**src/rtl/m_fifo_unpacker.sv**
```systemverilog
// Pops words from a show-ahead FIFO and serializes each into RATIO chunks on a
// valid/ready stream, reloading on the last chunk so consecutive words have no bubble.
module m_fifo_unpacker #(
  parameter int unsigned IN_WIDTH  = 8,
  parameter int unsigned OUT_WIDTH = 2,
  parameter bit          LSB_FIRST = 1'b1
) (
  input  logic                 clk,
  input  logic                 rst,
  input  logic                 fifo_empty,
  input  logic [IN_WIDTH-1:0]  fifo_pop_data,
  output logic                 fifo_pop_enable,
  output logic                 out_valid,
  input  logic                 out_ready,
  output logic [OUT_WIDTH-1:0] out_data,
  output logic                 out_last,
  output logic                 busy
);

  localparam int unsigned RATIO = IN_WIDTH / OUT_WIDTH;
  localparam int unsigned CNT_W = (RATIO < 2) ? 1 : $clog2(RATIO);
  localparam logic [CNT_W-1:0] CNT_LAST = CNT_W'(RATIO - 1);

  if ((RATIO < 2) || ((IN_WIDTH % OUT_WIDTH) != 0)) begin : g_bad_params
    $error("m_fifo_unpacker: IN_WIDTH must be a multiple of OUT_WIDTH with at least two chunks");
  end

  typedef enum logic {
    IDLE = 1'b0,
    SEND = 1'b1
  } state_e;

  state_e              state_q;
  logic [IN_WIDTH-1:0] shift_q;
  logic [CNT_W-1:0]    cnt_q;

  logic fire;
  logic last_chunk;

  assign fire       = out_valid & out_ready;
  assign last_chunk = (cnt_q == CNT_LAST);

  // Pop whenever no chunk of the current word would be left unsent after this edge.
  assign fifo_pop_enable = !rst && !fifo_empty &&
                           ((state_q == IDLE) || (fire && last_chunk));

  always_ff @(posedge clk) begin
    if (rst) begin
      state_q <= IDLE;
      cnt_q   <= '0;
      shift_q <= '0;
    end else begin
      case (state_q)
        IDLE: begin
          if (fifo_pop_enable) begin
            shift_q <= fifo_pop_data;
            cnt_q   <= '0;
            state_q <= SEND;
          end
        end
        SEND: begin
          if (fire) begin
            if (!last_chunk) begin
              shift_q <= LSB_FIRST ? (shift_q >> OUT_WIDTH) : (shift_q << OUT_WIDTH);
              cnt_q   <= cnt_q + CNT_W'(1);
            end else if (fifo_pop_enable) begin
              shift_q <= fifo_pop_data;
              cnt_q   <= '0;
            end else begin
              state_q <= IDLE;
              cnt_q   <= '0;
            end
          end
        end
        default: state_q <= IDLE;
      endcase
    end
  end

  assign out_valid = (state_q == SEND);
  assign busy      = (state_q == SEND);
  assign out_last  = (state_q == SEND) && last_chunk;

  if (LSB_FIRST) begin : g_lsb_first
    assign out_data = shift_q[OUT_WIDTH-1:0];
  end else begin : g_msb_first
    assign out_data = shift_q[IN_WIDTH-1 -: OUT_WIDTH];
  end

  a_no_pop_on_empty: assert property (@(posedge clk) disable iff (rst)
    !(fifo_pop_enable && fifo_empty));

  a_valid_not_withdrawn: assert property (@(posedge clk) disable iff (rst)
    $fell(out_valid) |-> ($past(fire) || $past(rst)));

endmodule

```
**config.mk**
```make
export PLATFORM = ihp-sg13g2
export DESIGN_NAME = m_fifo_unpacker
export DESIGN_NICKNAME = d
export VERILOG_FILES = /design/src/rtl/m_fifo_unpacker.sv
export SDC_FILE = /design/constraint.sdc
export NUM_CORES = 1
export LEC_CHECK = 0
export ABC_AREA = 1
export BUFFER_PORTS_ARGS = -buffer_cell sg13g2_buf_2
export CORE_AREA = 18 18 81 84
export DETAILED_ROUTE_END_ITERATION = 6
export DIE_AREA = 0 0 99 102
export GPL_TIMING_DRIVEN = 1
export SLEW_MARGIN = 5
export SYNTH_ARGS = -nofsm -noshare
export SYNTH_HDL_FRONTEND = slang
export SYNTH_SLANG_ARGS = --single-unit
```
**constraint.sdc**
```tcl
create_clock -name clk -period 0.88 [get_ports clk]
set_input_delay 0.132 -clock clk [delete_from_list [all_inputs] [get_ports clk]]
set_output_delay 0.132 -clock clk [all_outputs]
set_load 0.01 [all_outputs]
```
==> out/qor.tcl, run 1 <==
set qor(clock_tree.buffer_depth) 2
set qor(synth_area_leaders) {dfrbpq_1 (47%), nor2_1 (11%), o21ai_1 (9.5%)}
set qor(clk-insertion-delay-late_ns) 0.17
set qor(ctsHtreeMaxLevel) 1
set qor(overflow_left_after_global_routing) 0
set qor(cell_type_group_with_the_largest_total_delay_on_the_critical_path) {simple AND/OR/NAND/NOR gates}
set qor(design.portCount) 18
set qor(synth.distinct_cells) 15
set qor(cellPowerDensity_nw_per_um2) 676.1
set qor(coreArea_sq_um) 4010
set qor(crit_path_start_kind) {flip-flop}
set qor(grt_antenna_before_repair) 0
set qor(synthesis_warning_total) 1
set qor(path_buf_inv) 3
set qor(critical_path.cell_chain) {buf_8 > nand2_2 > inv_2 > nand2_2 > nand2_2 > buf_2 > o21ai_1 > nor2_1 > nor2_1}
set qor(worst_hold_slack_ns) 0.1207
set qor(cts_tree) {built}
set qor(synth_top_cell_by_area) {dfrbpq_1}
set qor(clock_pin_slew_on_the_worst_setup_and_hold_paths_ns) 0.07
set qor(power.static_leakage_nw) 157.0
set qor(worst_setup_path_endpoint) {shift_q[0]}
set qor(pins_over_their_fanout_limit) 0
set qor(fillCellCount) 264
set qor(holdBufCountCts) 0
set qor(timing_hold_violations_final) 0
set qor(cts.root.buffer_cell) {buf_2}
set qor(dieHeight_microns) 102
set qor(reg2reg_setup_slack_ns) 0.003
set qor(cpMaxStageDelayCell) {dfrbpq_2}
set qor(wl_per_cell_microns) 17.47
set qor(final.min_clock_period_ns) 0.8769
set qor(timing_worst_slew_pin_value_ns) 0.1564
set qor(status) {finished clean}
set qor(final_std_cell_area_no_fill_sq_um) 1606
set qor(endpoint_kind) {flip-flop}
set qor(die_w_microns) 99
set qor(worstPathArrival_ns) 0.94
set qor(drt-pass1-iter-count) 4
set qor(multiInputGateArea_sq_um) 520.7
set qor(rows) 17
set qor(crit-reg2reg-capture) {shift_q[0]}
set qor(placed_cell_area_sq_um) 1406
set qor(syn-mean-instance-area_sq_um) 13.33
set qor(crit-reg2reg-launch) {busy}
set qor(insertedDiodeCount) 0
set qor(stdcell_count) 132
set qor(timing.final.crit_share_pct) 99.65
set qor(numPlacedInstances) 115
set qor(setup.worst_path.class) {reg -> reg}
set qor(unrepaired_setup_endpoints_after_global_routing) {yes}
set qor(maxClockFrequency_ghz) 1.140
set qor(cp_slowest_stage_delay_ns) 0.22
set qor(layout-area-overhead-vs-synth_pct) 40.03
set qor(synth.yosys.seq_area_share_pct) 46.99
set qor(grt.total_usage_pct) 3.275
set qor(slew_viol_final) 0
set qor(maximum_number_of_pins_on_one_net_before_global_route_repair) 9
set qor(vias) 619
set qor(worst_hold_path_type) {in -> reg}
set qor(max-slew-margin-rel_pct) 93.76
set qor(die_area_sq_um) 10100
set qor(synth.cell_area_sq_um) 1147
set qor(drc) 0
set qor(setup_tns_ns) 0
set qor(skew_ns) 0.002682
set qor(drt.antenna.violating_nets) 0
set qor(nWellTaps) 0
set qor(number_of_sinks_handled_by_clock_tree_synthesis) 11
set qor(post-dp-hpwl_mm) 1.635
set qor(irDropWorstVdd_mv) 4.946
set qor(path_common_cell) {nand2_2}
set qor(port-buffer-count) 17
set qor(fraction_of_layout_cells_with_a_size_suffix_above_1_pct) 35.61
set qor(cap_viol_max_count) 0
set qor(critical_path.startpoint) {busy}
set qor(r2r_cells) 9
set qor(first_iter_violations) 30
set qor(detail_route.vias_per_cell) 4.689
set qor(crit_cells) 9
set qor(sequential_cell_area_sq_um) 544.3
set qor(tritoncts.num_buffers) 3
set qor(flops_latches_synth) 11
set qor(start_util_pct) 28.60
set qor(number_of_global_route_vias_before_repair) 590
set qor(final_nets) 145
set qor(finalWirelength_mm) 2.306
set qor(wire_length_of_the_first_global_routing_pass_mm) 3.484
set qor(syn_inst) 86
set qor(setup_viol_count_final) 0
set qor(crit_path_max_fanout) 4
set qor(synth.top_cell.area_share_pct) 46.99
set qor(worst-endpoint-required_ns) 0.94
set qor(gp_congestion) 0.4665
report_power, final:
group	switching, W	internal, W
Sequential	0.0000118	0.000714
Clock	0.000110	0.0000717
Combinational	0.0000891	0.0000888
worst reg2reg max path: cells and delay by family (launching register included):
| kind | cells | stage delay [ns] |
|---|---|---|
| and+or+nand+nor | 5 | 0.28 |
| DFF | 1 | 0.22 |
| buffers and inverters | 3 | 0.21 |
| AOI/OAI and AO/OA | 1 | 0.05 |
per-stage QoR:
stage | setup slack [ns] | util (%) | total power [W]
detailed placement | 0.03594 | 35.07 | 0.0008810
finish | 0.003120 | 40.05 | 0.001086
global placement | 0.03827 | 35.07 | 0.0008778
floorplan | 0.08762 | - | 0.0008225
CTS | 0.0003899 | 37.10 | 0.001071
global route | -0.06065 | 40.05 | 0.001140
how the worst min path moves through the flow:
stage                     start    endpoint  slack [ns]  cells past startpoint
after floorplan             rst        busy        0.18                      1
final                       rst  shift_q[7]        0.12                      2
after global placement      rst  shift_q[6]        0.30                      2
after global routing        rst  shift_q[6]        0.11                      2
after detailed placement    rst  shift_q[6]        0.30                      2
after CTS                   rst  shift_q[6]        0.11                      2
layer usage:
layer	share of wire, %	global-route usage (%)	vias to the layer above	wire, microns
Metal5	0	0	-	0
Metal4	1.9	0	0	43
Metal3	41	4.719	12	953
Metal2	57	8.792	253	1309
Metal1	-	-	354	-
synthesized netlist by cell type, drive strengths merged:
library cell / instances
tiehi: 1
buf: 3
nand3b: 1
a21oi: 3
nor2: 19
nand2: 11
nor2b: 7
inv: 13
nand3: 5
o21ai: 12
dfrbpq: 11
area by class of cell:
cell class / count / share of cell area, %
Timing Repair Buffer: 35 / 21.36
Clock buffer: 3 / 1.695
Clock inverter: 1 / 0.3390
Multi-Input combinational cell: 58 / 32.43
Sequential cell: 11 / 33.90
Inverter: 13 / 5.311
Tie cell: 11 / 4.972
logic make-up after synthesis:
| group | Yosys count | synth area share (%) |
|---|---|---|
| and+or+nand+nor | 43 | 31.80 |
| buffers and inverters | 16 | 8.703 |
| AOI/OAI and AO/OA | 15 | 11.87 |
| DFF | 11 | 46.99 |
| other | 1 | 0.6329 |
cell usage in the layout (no fill, tap or decap):
cell type,count
buf_2,25
nor2_1,17
o21ai_1,12
tiehi,11
inv_1,10
buf_1,10
nand2_2,9
dfrbpq_1,8
nor2b_1,7
nand3_1,5
dfrbpq_2,3
buf_8,3
inv_2,2
nor2_2,2
inv_4,2
nand2_1,2
a21oi_1,2
a21oi_2,1
nand3b_1,1
state kept, by name (all words and copies together) (netlist names):
signal	count
busy	1
cnt_q	2
shift_q	8
repair_timing:
item,in CTS,in global routing
pin swaps,2,10
gates cloned,0,0
setup buffers,6,8
resized for setup,3,15
setup endpoints to repair,1,10
No activity file was read; power rests on OpenSTA's default activity.
==> run 2: changes to the inputs <==
--- a/config.mk
+++ b/config.mk
@@ -11,6 +11,7 @@
 export DETAILED_ROUTE_END_ITERATION = 6
 export DIE_AREA = 0 0 99 102
 export GPL_TIMING_DRIVEN = 1
+export SETUP_SLACK_MARGIN = 0.02
 export SLEW_MARGIN = 5
 export SYNTH_ARGS = -nofsm -noshare
 export SYNTH_HDL_FRONTEND = slang
==> run 2 against run 1 <==
The run now ends with negative setup slack unresolved. Core utilization rose by 1.3 points. Wire length increased by 5.2%. Worst hold slack got worse by 0.010 ns. Critical path type unchanged. Global-route usage up 0.17 points. Cell count up 3.8%. Sequential cell count unchanged. Largest cell class unchanged. Non-clock buffer count grew 5. Count of clock-buffer cells in the layout stayed put. Total power up 1.3%. Largest power group unchanged. Clock skew grew 0.0043 ns. Critical path depth down 1.
==> out/qor.tcl, run 2 (synthesized netlist as in run 1, its figures left out) <==
set qor(most_frequent_cells_in_the_layout) {buf_2 (27), nor2_1 (16), o21ai_1 (12), buf_1 (12), tiehi (11)} ;# was buf_2 (25), nor2_1 (17), o21ai_1 (12)
set qor(cts_tree) {built} ;# unchanged
set qor(cpMaxStageDelayCell) {dfrbpq_2} ;# unchanged
set qor(critical_path.cell_chain) {buf_2 > nand2_1 > inv_2 > buf_2 > buf_1 > nand3b_1 > nand3_1 > nor2b_1} ;# was buf_8 > nand2_2 > inv_2 > nand2_2 > nand2_2 > buf_2 > o21ai_1 > nor2_1 > nor2_1
set qor(insertedDiodeCount) 0 ;# unchanged
set qor(largest_register_ff_count) 8 ;# unchanged
set qor(violations) {negative setup slack}
set qor(fraction_of_layout_cells_with_a_size_suffix_above_1_pct) 38.69 ;# was 35.61%
set qor(setup_viol_count_final) 1 ;# was 0
set qor(drc) 0 ;# unchanged
set qor(die_w_microns) 99 ;# unchanged
set qor(worstPathArrival_ns) 0.95 ;# was 0.94 ns
set qor(worst-endpoint-required_ns) 0.94 ;# about the same
set qor(number_of_sinks_handled_by_clock_tree_synthesis) 11 ;# unchanged
set qor(path_buf_inv) 4 ;# was 3
set qor(die_area_sq_um) 10100 ;# unchanged
set qor(irDropWorstVdd_mv) 5.149 ;# was 4.946 mV
set qor(nWellTaps) 0 ;# unchanged
set qor(clk-insertion-delay-late_ns) 0.18 ;# was 0.17 ns
set qor(cap_viol_max_count) 0 ;# unchanged
set qor(port-buffer-count) 17 ;# unchanged
set qor(detail_route.vias_per_cell) 4.562 ;# was 4.689
set qor(unrepaired_setup_endpoints_after_global_routing) {yes} ;# unchanged
set qor(maximum_number_of_pins_on_one_net_before_global_route_repair) 9 ;# unchanged
set qor(timing_worst_slew_pin_value_ns) 0.1622 ;# was 0.1564 ns
set qor(grt_antenna_before_repair) 0 ;# unchanged
set qor(crit_path_start_kind) {flip-flop} ;# unchanged
set qor(coreArea_sq_um) 4010 ;# unchanged
set qor(drt.antenna.violating_nets) 0 ;# unchanged
set qor(number_of_global_route_vias_before_repair) 608 ;# was 590
set qor(endpoint_kind) {flip-flop} ;# unchanged
set qor(placed_cell_area_sq_um) 1406 ;# unchanged
set qor(timing_hold_violations_final) 0 ;# unchanged
set qor(clock_pin_slew_on_the_worst_setup_and_hold_paths_ns) 0.07 ;# about the same
set qor(drt-pass1-iter-count) 4 ;# unchanged
set qor(worst_hold_path_type) {in -> reg} ;# unchanged
set qor(max-slew-margin-rel_pct) 93.53 ;# was 93.76%
set qor(skew_ns) 0.007019 ;# was 0.002682 ns
set qor(tritoncts.num_buffers) 3 ;# unchanged
set qor(most_common_cell_after_layout_fill_and_taps_aside) {buf_2} ;# unchanged
set qor(ctsHtreeMaxLevel) 1 ;# unchanged
set qor(setup.worst_path.class) {reg -> reg} ;# unchanged
set qor(worst_hold_slack_ns) 0.1105 ;# was 0.1207 ns
set qor(slew_viol_final) 0 ;# unchanged
set qor(cts.root.buffer_cell) {buf_2} ;# unchanged
set qor(design.portCount) 18 ;# unchanged
set qor(setup_slack_ns) -0.01085 ;# was 0.003120 ns
set qor(vias) 625 ;# was 619
set qor(pins_over_their_fanout_limit) 0 ;# unchanged
set qor(wl_per_cell_microns) 17.70 ;# was 17.47 microns
set qor(holdBufCountCts) 0 ;# unchanged
set qor(wire_length_of_the_first_global_routing_pass_mm) 3.686 ;# was 3.484 mm
set qor(crit_path_max_fanout) 3 ;# was 4
set qor(cellPowerDensity_nw_per_um2) 663.4 ;# was 676.1 nW/um^2
set qor(maxClockFrequency_ghz) 1.123 ;# was 1.140 GHz
set qor(power.static_leakage_nw) 154.0 ;# was 157.0 nW
set qor(totalPowerFinal_w) 0.001100 ;# was 0.001086 W
set qor(status) {finished with violations} ;# was finished clean
set qor(finalWirelength_mm) 2.425 ;# was 2.306 mm
set qor(top_register) {shift_q} ;# unchanged
set qor(first_iter_violations) 15 ;# was 30
set qor(rows) 17 ;# unchanged
set qor(final_nets) 150 ;# was 145
set qor(dieHeight_microns) 102 ;# unchanged
set qor(final.min_clock_period_ns) 0.8909 ;# was 0.8769 ns
set qor(timing.final.crit_share_pct) 101.2 ;# was 99.65%
set qor(place_worst_setup_slack_ns) 0.03594 ;# unchanged
set qor(final_std_cell_area_no_fill_sq_um) 1658 ;# was 1606 sq um
set qor(post-dp-hpwl_mm) 1.635 ;# unchanged
set qor(fillCellCount) 264 ;# unchanged
set qor(start_util_pct) 28.60 ;# unchanged
set qor(fin_util_pct) 41.36 ;# was 40.05%
set qor(path_common_cell) {buf_2} ;# was nand2_2
set qor(cp_slowest_stage_delay_ns) 0.21 ;# was 0.22 ns
set qor(overflow_left_after_global_routing) 0 ;# unchanged
set qor(cell_type_group_with_the_largest_total_delay_on_the_critical_path) {simple AND/OR/NAND/NOR gates} ;# unchanged
set qor(clock_tree.buffer_depth) 2 ;# unchanged
set qor(gp_congestion) 0.4665 ;# unchanged
set qor(layout-area-overhead-vs-synth_pct) 44.62 ;# was 40.03%
set qor(grt.total_usage_pct) 3.442 ;# was 3.275%
run 2: cell types whose count changed in the layout (fill, tap and decap cells not counted), moves of 2 or more:
| cell | delta |
|---|---|
| buf_1 | +2 |
| buf_2 | +2 |
| nor2b_1 | -4 |
| nor2b_2 | +4 |
run 2: final timing paths:
path / startpoint / cells past startpoint / endpoint / slack (ns)
hold reg to reg: shift_q[7] / 2 / shift_q[7] / 0.32
hold / removal: rst / 2 / shift_q[6] / 0.11
setup / recovery: busy / 8 / shift_q[4] / -0.01
setup reg to reg: busy / 8 / shift_q[4] / -0.01
run 2: what timing repair did:
item | 4_1_cts | 5_1_grt
endpoints found under the hold margin | 0 | 0
setup endpoints to repair | 7 | 12
setup buffers | 11 | 8
pin swaps | 3 | 10
resized for setup | 5 | 18
run 2: power breakdown:
group | switching [W] | internal, W
Clock | 0.000115 | 0.0000718
Combinational | 0.0000924 | 0.0000958
Sequential | 0.0000114 | 0.000713
Total | 0.000219 | 0.000881
run 2: worst reg2reg max path: cells and delay by family, from the launching register on:
family        cells  stage delay, ns
simple gates      4            0.29
buf+inv           4            0.28
flops             1            0.21
run 2: per-stage QoR:
step	setup TNS (ns)	instances
6_report	-0.01085	137
3_5_place_dp	0	115
4_1_cts	0	130
5_1_grt	-0.3766	137
3_3_place_gp	0	115
2_1_floorplan	0	96
run 2: layer usage:
metal   routed length (microns)  GRT usage [%]  vias up
Metal5                        0              0        -
Metal4                       40              0        0
Metal3                      948          4.794       13
Metal2                     1436          9.450      247
Metal1                        -              -      365
run 2: area by class of cell:
| class | instances | area (sq um) | share of cell area, % |
|---|---|---|---|
| flip-flops and latches | 11 | 544.3 | 32.82 |
| multi-input cells | 58 | 529.8 | 31.95 |
| clock buffers | 3 | 27.22 | 1.641 |
| clock inverters | 1 | 5.443 | 0.3282 |
| inverters | 13 | 81.65 | 4.923 |
| repair buffers | 40 | 390.1 | 23.52 |
| tie cells | 11 | 79.83 | 4.814 |
==> run 3: changes to the inputs <==
--- a/config.mk
+++ b/config.mk
@@ -5,13 +5,14 @@
 export SDC_FILE = /design/constraint.sdc
 export NUM_CORES = 1
 export LEC_CHECK = 0
-export ABC_AREA = 1
+export ABC_AREA = 0
 export BUFFER_PORTS_ARGS = -buffer_cell sg13g2_buf_2
 export CORE_AREA = 18 18 81 84
 export DETAILED_ROUTE_END_ITERATION = 6
 export DIE_AREA = 0 0 99 102
 export GPL_TIMING_DRIVEN = 1
 export SETUP_SLACK_MARGIN = 0.02
+export SKIP_LAST_GASP = 1
 export SLEW_MARGIN = 5
 export SYNTH_ARGS = -nofsm -noshare
 export SYNTH_HDL_FRONTEND = slang
==> run 3 against run 2 <==
The flow now finishes without violations. Sequential share of layout area grew 2.4 points. Count of clock-buffer cells in the layout did not move. Register-to-register slack improved by 0.04 ns. Critical path type is now reg -> out. Critical endpoint is now fifo_pop_enable. Largest cell class unchanged.
==> out/qor.tcl, run 3 <==
set qor(cts.root.buffer_cell) {buf_2} ;# unchanged
set qor(timing.hold.worst_endpoint) {shift_q[5]} ;# was shift_q[6]
set qor(most_common_cell_after_layout_fill_and_taps_aside) {buf_2} ;# unchanged
set qor(pins_over_their_fanout_limit) 0 ;# unchanged
set qor(die_w_microns) 99 ;# unchanged
set qor(timing_worst_slew_pin_value_ns) 0.1751 ;# was 0.1622 ns
set qor(skew_ns) 0.001754 ;# was 0.007019 ns
set qor(power.static_leakage_nw) 161.9 ;# was 154.0 nW
set qor(timing_hold_violations_final) 0 ;# unchanged
set qor(synth_top_cell_by_area) {dfrbpq_1} ;# unchanged
set qor(cpMaxStageDelayCell) {dfrbpq_2} ;# unchanged
set qor(synth_area_leaders) {dfrbpq_1 (46%), a21oi_1 (7.8%), inv_1 (6.5%)} ;# was dfrbpq_1 (47%), nor2_1 (11%), o21ai_1 (9.5%)
set qor(share_of_synthesized_cell_area_in_and_or_nand_and_nor_gates_pct) 16.49 ;# was 31.80%
set qor(vias) 665 ;# was 625
set qor(clock_tree.buffer_depth) 2 ;# unchanged
set qor(worst_hold_slack_ns) 0.1321 ;# was 0.1105 ns
set qor(synth-compound-area-share_pct) 20.68 ;# was 11.87%
set qor(worst-endpoint-required_ns) 0.75 ;# was 0.94 ns
set qor(top_register) {shift_q} ;# unchanged
set qor(final_nets) 130 ;# was 150
set qor(dieHeight_microns) 102 ;# unchanged
set qor(fraction_of_layout_cells_with_a_size_suffix_above_1_pct) 31.62 ;# was 38.69%
set qor(endpoint_kind) {output port} ;# was flip-flop
set qor(post_synth_most_frequent_cells) {inv_1 (14), dfrbpq_1 (11), a21oi_1 (10)} ;# was nor2_1 (18), o21ai_1 (12), dfrbpq_1 (11), inv_1 (11), nor2b_1 (7)
set qor(cellPowerDensity_nw_per_um2) 693.6 ;# was 663.4 nW/um^2
set qor(holdPathStages) 3 ;# was 2
set qor(tritoncts.num_buffers) 3 ;# unchanged
set qor(gp_congestion) 0.4505 ;# was 0.4665
set qor(yosys-mux-area-fraction_pct) 3.110 ;# was 0%
set qor(syn-mean-instance-area_sq_um) 15.35 ;# was 13.33 sq um
set qor(stdcell_count) 117 ;# was 137
set qor(flops_latches_synth) 11 ;# unchanged
set qor(port-buffer-count) 17 ;# unchanged
set qor(synth.yosys.seq_area_share_pct) 46.19 ;# was 46.99%
set qor(wl_per_cell_microns) 22.27 ;# was 17.70 microns
set qor(detail_route.vias_per_cell) 5.684 ;# was 4.562
set qor(most_frequent_cells_in_the_layout) {buf_2 (21), inv_1 (14), tiehi (11)} ;# was buf_2 (27), nor2_1 (16), o21ai_1 (12), buf_1 (12), tiehi (11)
set qor(fillCellCount) 257 ;# was 264
set qor(totalPowerFinal_w) 0.001072 ;# was 0.001100 W
set qor(critical_path.cell_chain) {nand3_1 > a21oi_2 > buf_2} ;# was buf_2 > nand2_1 > inv_2 > buf_2 > buf_1 > nand3b_1 > nand3_1 > nor2b_1
set qor(drc) 0 ;# unchanged
set qor(insertedDiodeCount) 0 ;# unchanged
set qor(holdBufCountCts) 0 ;# unchanged
set qor(reg2reg_setup_slack_ns) 0.03 ;# was -0.01 ns
set qor(setup_tns_ns) 0 ;# was -0.01085 ns
set qor(syn_inst) 76 ;# was 86
set qor(setup_slack_ns) 0.02347 ;# was -0.01085 ns
set qor(crit-reg2reg-launch) {busy} ;# unchanged
set qor(yosys.area_share.xor_xnor_pct) 0 ;# unchanged
set qor(synth.distinct_cells) 22 ;# was 15
set qor(number_of_sinks_handled_by_clock_tree_synthesis) 11 ;# unchanged
set qor(ctsHtreeMaxLevel) 1 ;# unchanged
set qor(first_iter_violations) 41 ;# was 15
set qor(timing.final.crit_share_pct) 97.33 ;# was 101.2%
set qor(drt-pass1-iter-count) 4 ;# unchanged
set qor(cts_tree) {built} ;# unchanged
set qor(status) {finished clean} ;# was finished with violations
set qor(setup_viol_count_final) 0 ;# was 1
set qor(finalWirelength_mm) 2.606 ;# was 2.425 mm
set qor(clk-insertion-delay-late_ns) 0.17 ;# was 0.18 ns
set qor(cp_slowest_stage_delay_ns) 0.22 ;# was 0.21 ns
set qor(rows) 17 ;# unchanged
set qor(main_combinational_cell_family_by_area_after_synthesis) {compound AO/OA/AOI/OAI gates} ;# was simple AND/OR/NAND/NOR gates
set qor(post-dp-hpwl_mm) 1.705 ;# was 1.635 mm
set qor(slew_viol_final) 0 ;# unchanged
set qor(worst_hold_path_type) {in -> reg} ;# unchanged
set qor(die_area_sq_um) 10100 ;# unchanged
set qor(start_util_pct) 29.10 ;# was 28.60%
set qor(worstPathArrival_ns) 0.72 ;# was 0.95 ns
set qor(grt.total_usage_pct) 3.400 ;# was 3.442%
set qor(crit-reg2reg-capture) {cnt_q[0]} ;# was shift_q[4]
set qor(cap_viol_max_count) 0 ;# unchanged
set qor(wire_length_of_the_first_global_routing_pass_mm) 3.679 ;# was 3.686 mm
set qor(r2r_cells) 5 ;# was 8
set qor(synthesis_warning_total) 1 ;# unchanged
set qor(critical_path.startpoint) {cnt_q[1]} ;# was busy
set qor(drt.antenna.violating_nets) 0 ;# unchanged
set qor(crit_path_max_fanout) 4 ;# was 3
set qor(overflow_left_after_global_routing) 0 ;# unchanged
set qor(grt_antenna_before_repair) 0 ;# unchanged
set qor(nWellTaps) 0 ;# unchanged
set qor(synth.cell_area_sq_um) 1167 ;# was 1147 sq um
set qor(coreArea_sq_um) 4010 ;# unchanged
set qor(numPlacedInstances) 102 ;# was 115
set qor(place_worst_setup_slack_ns) -0.001556 ;# was 0.03594 ns
set qor(largest_register_ff_count) 8 ;# unchanged
set qor(most_used_flip_flop_cell_after_synthesis) {dfrbpq_1} ;# unchanged
set qor(final.min_clock_period_ns) 0.8565 ;# was 0.8909 ns
set qor(setup.worst_path.class) {reg -> out} ;# was reg -> reg
set qor(max-slew-margin-rel_pct) 93.01 ;# was 93.53%
set qor(maxClockFrequency_ghz) 1.168 ;# was 1.123 GHz
set qor(crit_path_start_kind) {flip-flop} ;# unchanged
set qor(irDropWorstVdd_mv) 2.876 ;# was 5.149 mV
set qor(yosysMostFrequentCell) {inv_1} ;# was nor2_1
set qor(start_point_of_the_worst_hold_path) {fifo_pop_data[5]} ;# was rst
set qor(maximum_number_of_pins_on_one_net_before_global_route_repair) 9 ;# unchanged
set qor(clock_pin_slew_on_the_worst_setup_and_hold_paths_ns) 0.07 ;# about the same
set qor(design.portCount) 18 ;# unchanged
set qor(number_of_global_route_vias_before_repair) 613 ;# was 608
set qor(layout-area-overhead-vs-synth_pct) 32.50 ;# was 44.62%
set qor(unrepaired_setup_endpoints_after_global_routing) {yes} ;# unchanged
set qor(synth.top_cell.area_share_pct) 46.19 ;# was 46.99%
[run 3: how the worst max path moves through the flow]
stage                       to  depth (start not counted)
6_report       fifo_pop_enable                          3
5_1_grt        fifo_pop_enable                          3
4_1_cts        fifo_pop_enable                          3
3_5_place_dp        shift_q[6]                          4
3_3_place_gp        shift_q[4]                          5
2_1_floorplan       shift_q[6]                          5
[run 3: layer usage]
metal	wire [microns]	global-route usage, %	vias up
Metal4	169	0.1881	0
Metal1	-	-	335
Metal5	0	0	-
Metal3	1039	5.128	34
Metal2	1398	8.651	296
[run 3: kinds of logic after synthesis]
logic type	count (synthesis)
AO/OA/AOI/OAI	23
buffers and inverters	19
flip-flops	11
multiplexers	2
other	1
AND/OR/NAND/NOR	20
[run 3: power by group]
part	internal, W	switching [W]
clock network	0.0000719	0.000113
registers	0.000715	0.0000144
logic	0.0000752	0.0000823
[run 3: layout make-up]
type | instances | area (sq um) | area share, %
sequential | 11 | 544.3 | 35.21
multi-input combinational | 45 | 489.9 | 31.69
timing repair buffer | 32 | 321.1 | 20.77
tie | 11 | 79.83 | 5.164
inverter | 14 | 78.02 | 5.047
clock buffer | 3 | 27.22 | 1.761
clock inverter | 1 | 5.443 | 0.3521
[run 3: worst max-delay path, delay by kind of cell, from the launching register on]
kind | cells | cell delay (ns)
AO/OA/AOI/OAI | 1 | 0.10
AND/OR/NAND/NOR | 1 | 0.13
flip-flops | 1 | 0.22
buffers and inverters | 1 | 0.10
[run 3: repair_timing]
action	in CTS	in global routing
gates cloned	0	0
setup endpoints to repair	9	10
setup buffers	4	7
pin swaps	3	6
resized for setup	8	5
[run 3: per-stage QoR]
step / instance area (sq um) / util, %
2_1_floorplan: 1241 / -
3_3_place_gp: 1352 / 33.71
3_5_place_dp: 1352 / 33.71
4_1_cts: 1444 / 36.02
5_1_grt: 1546 / 38.55
6_report: 1546 / 38.55
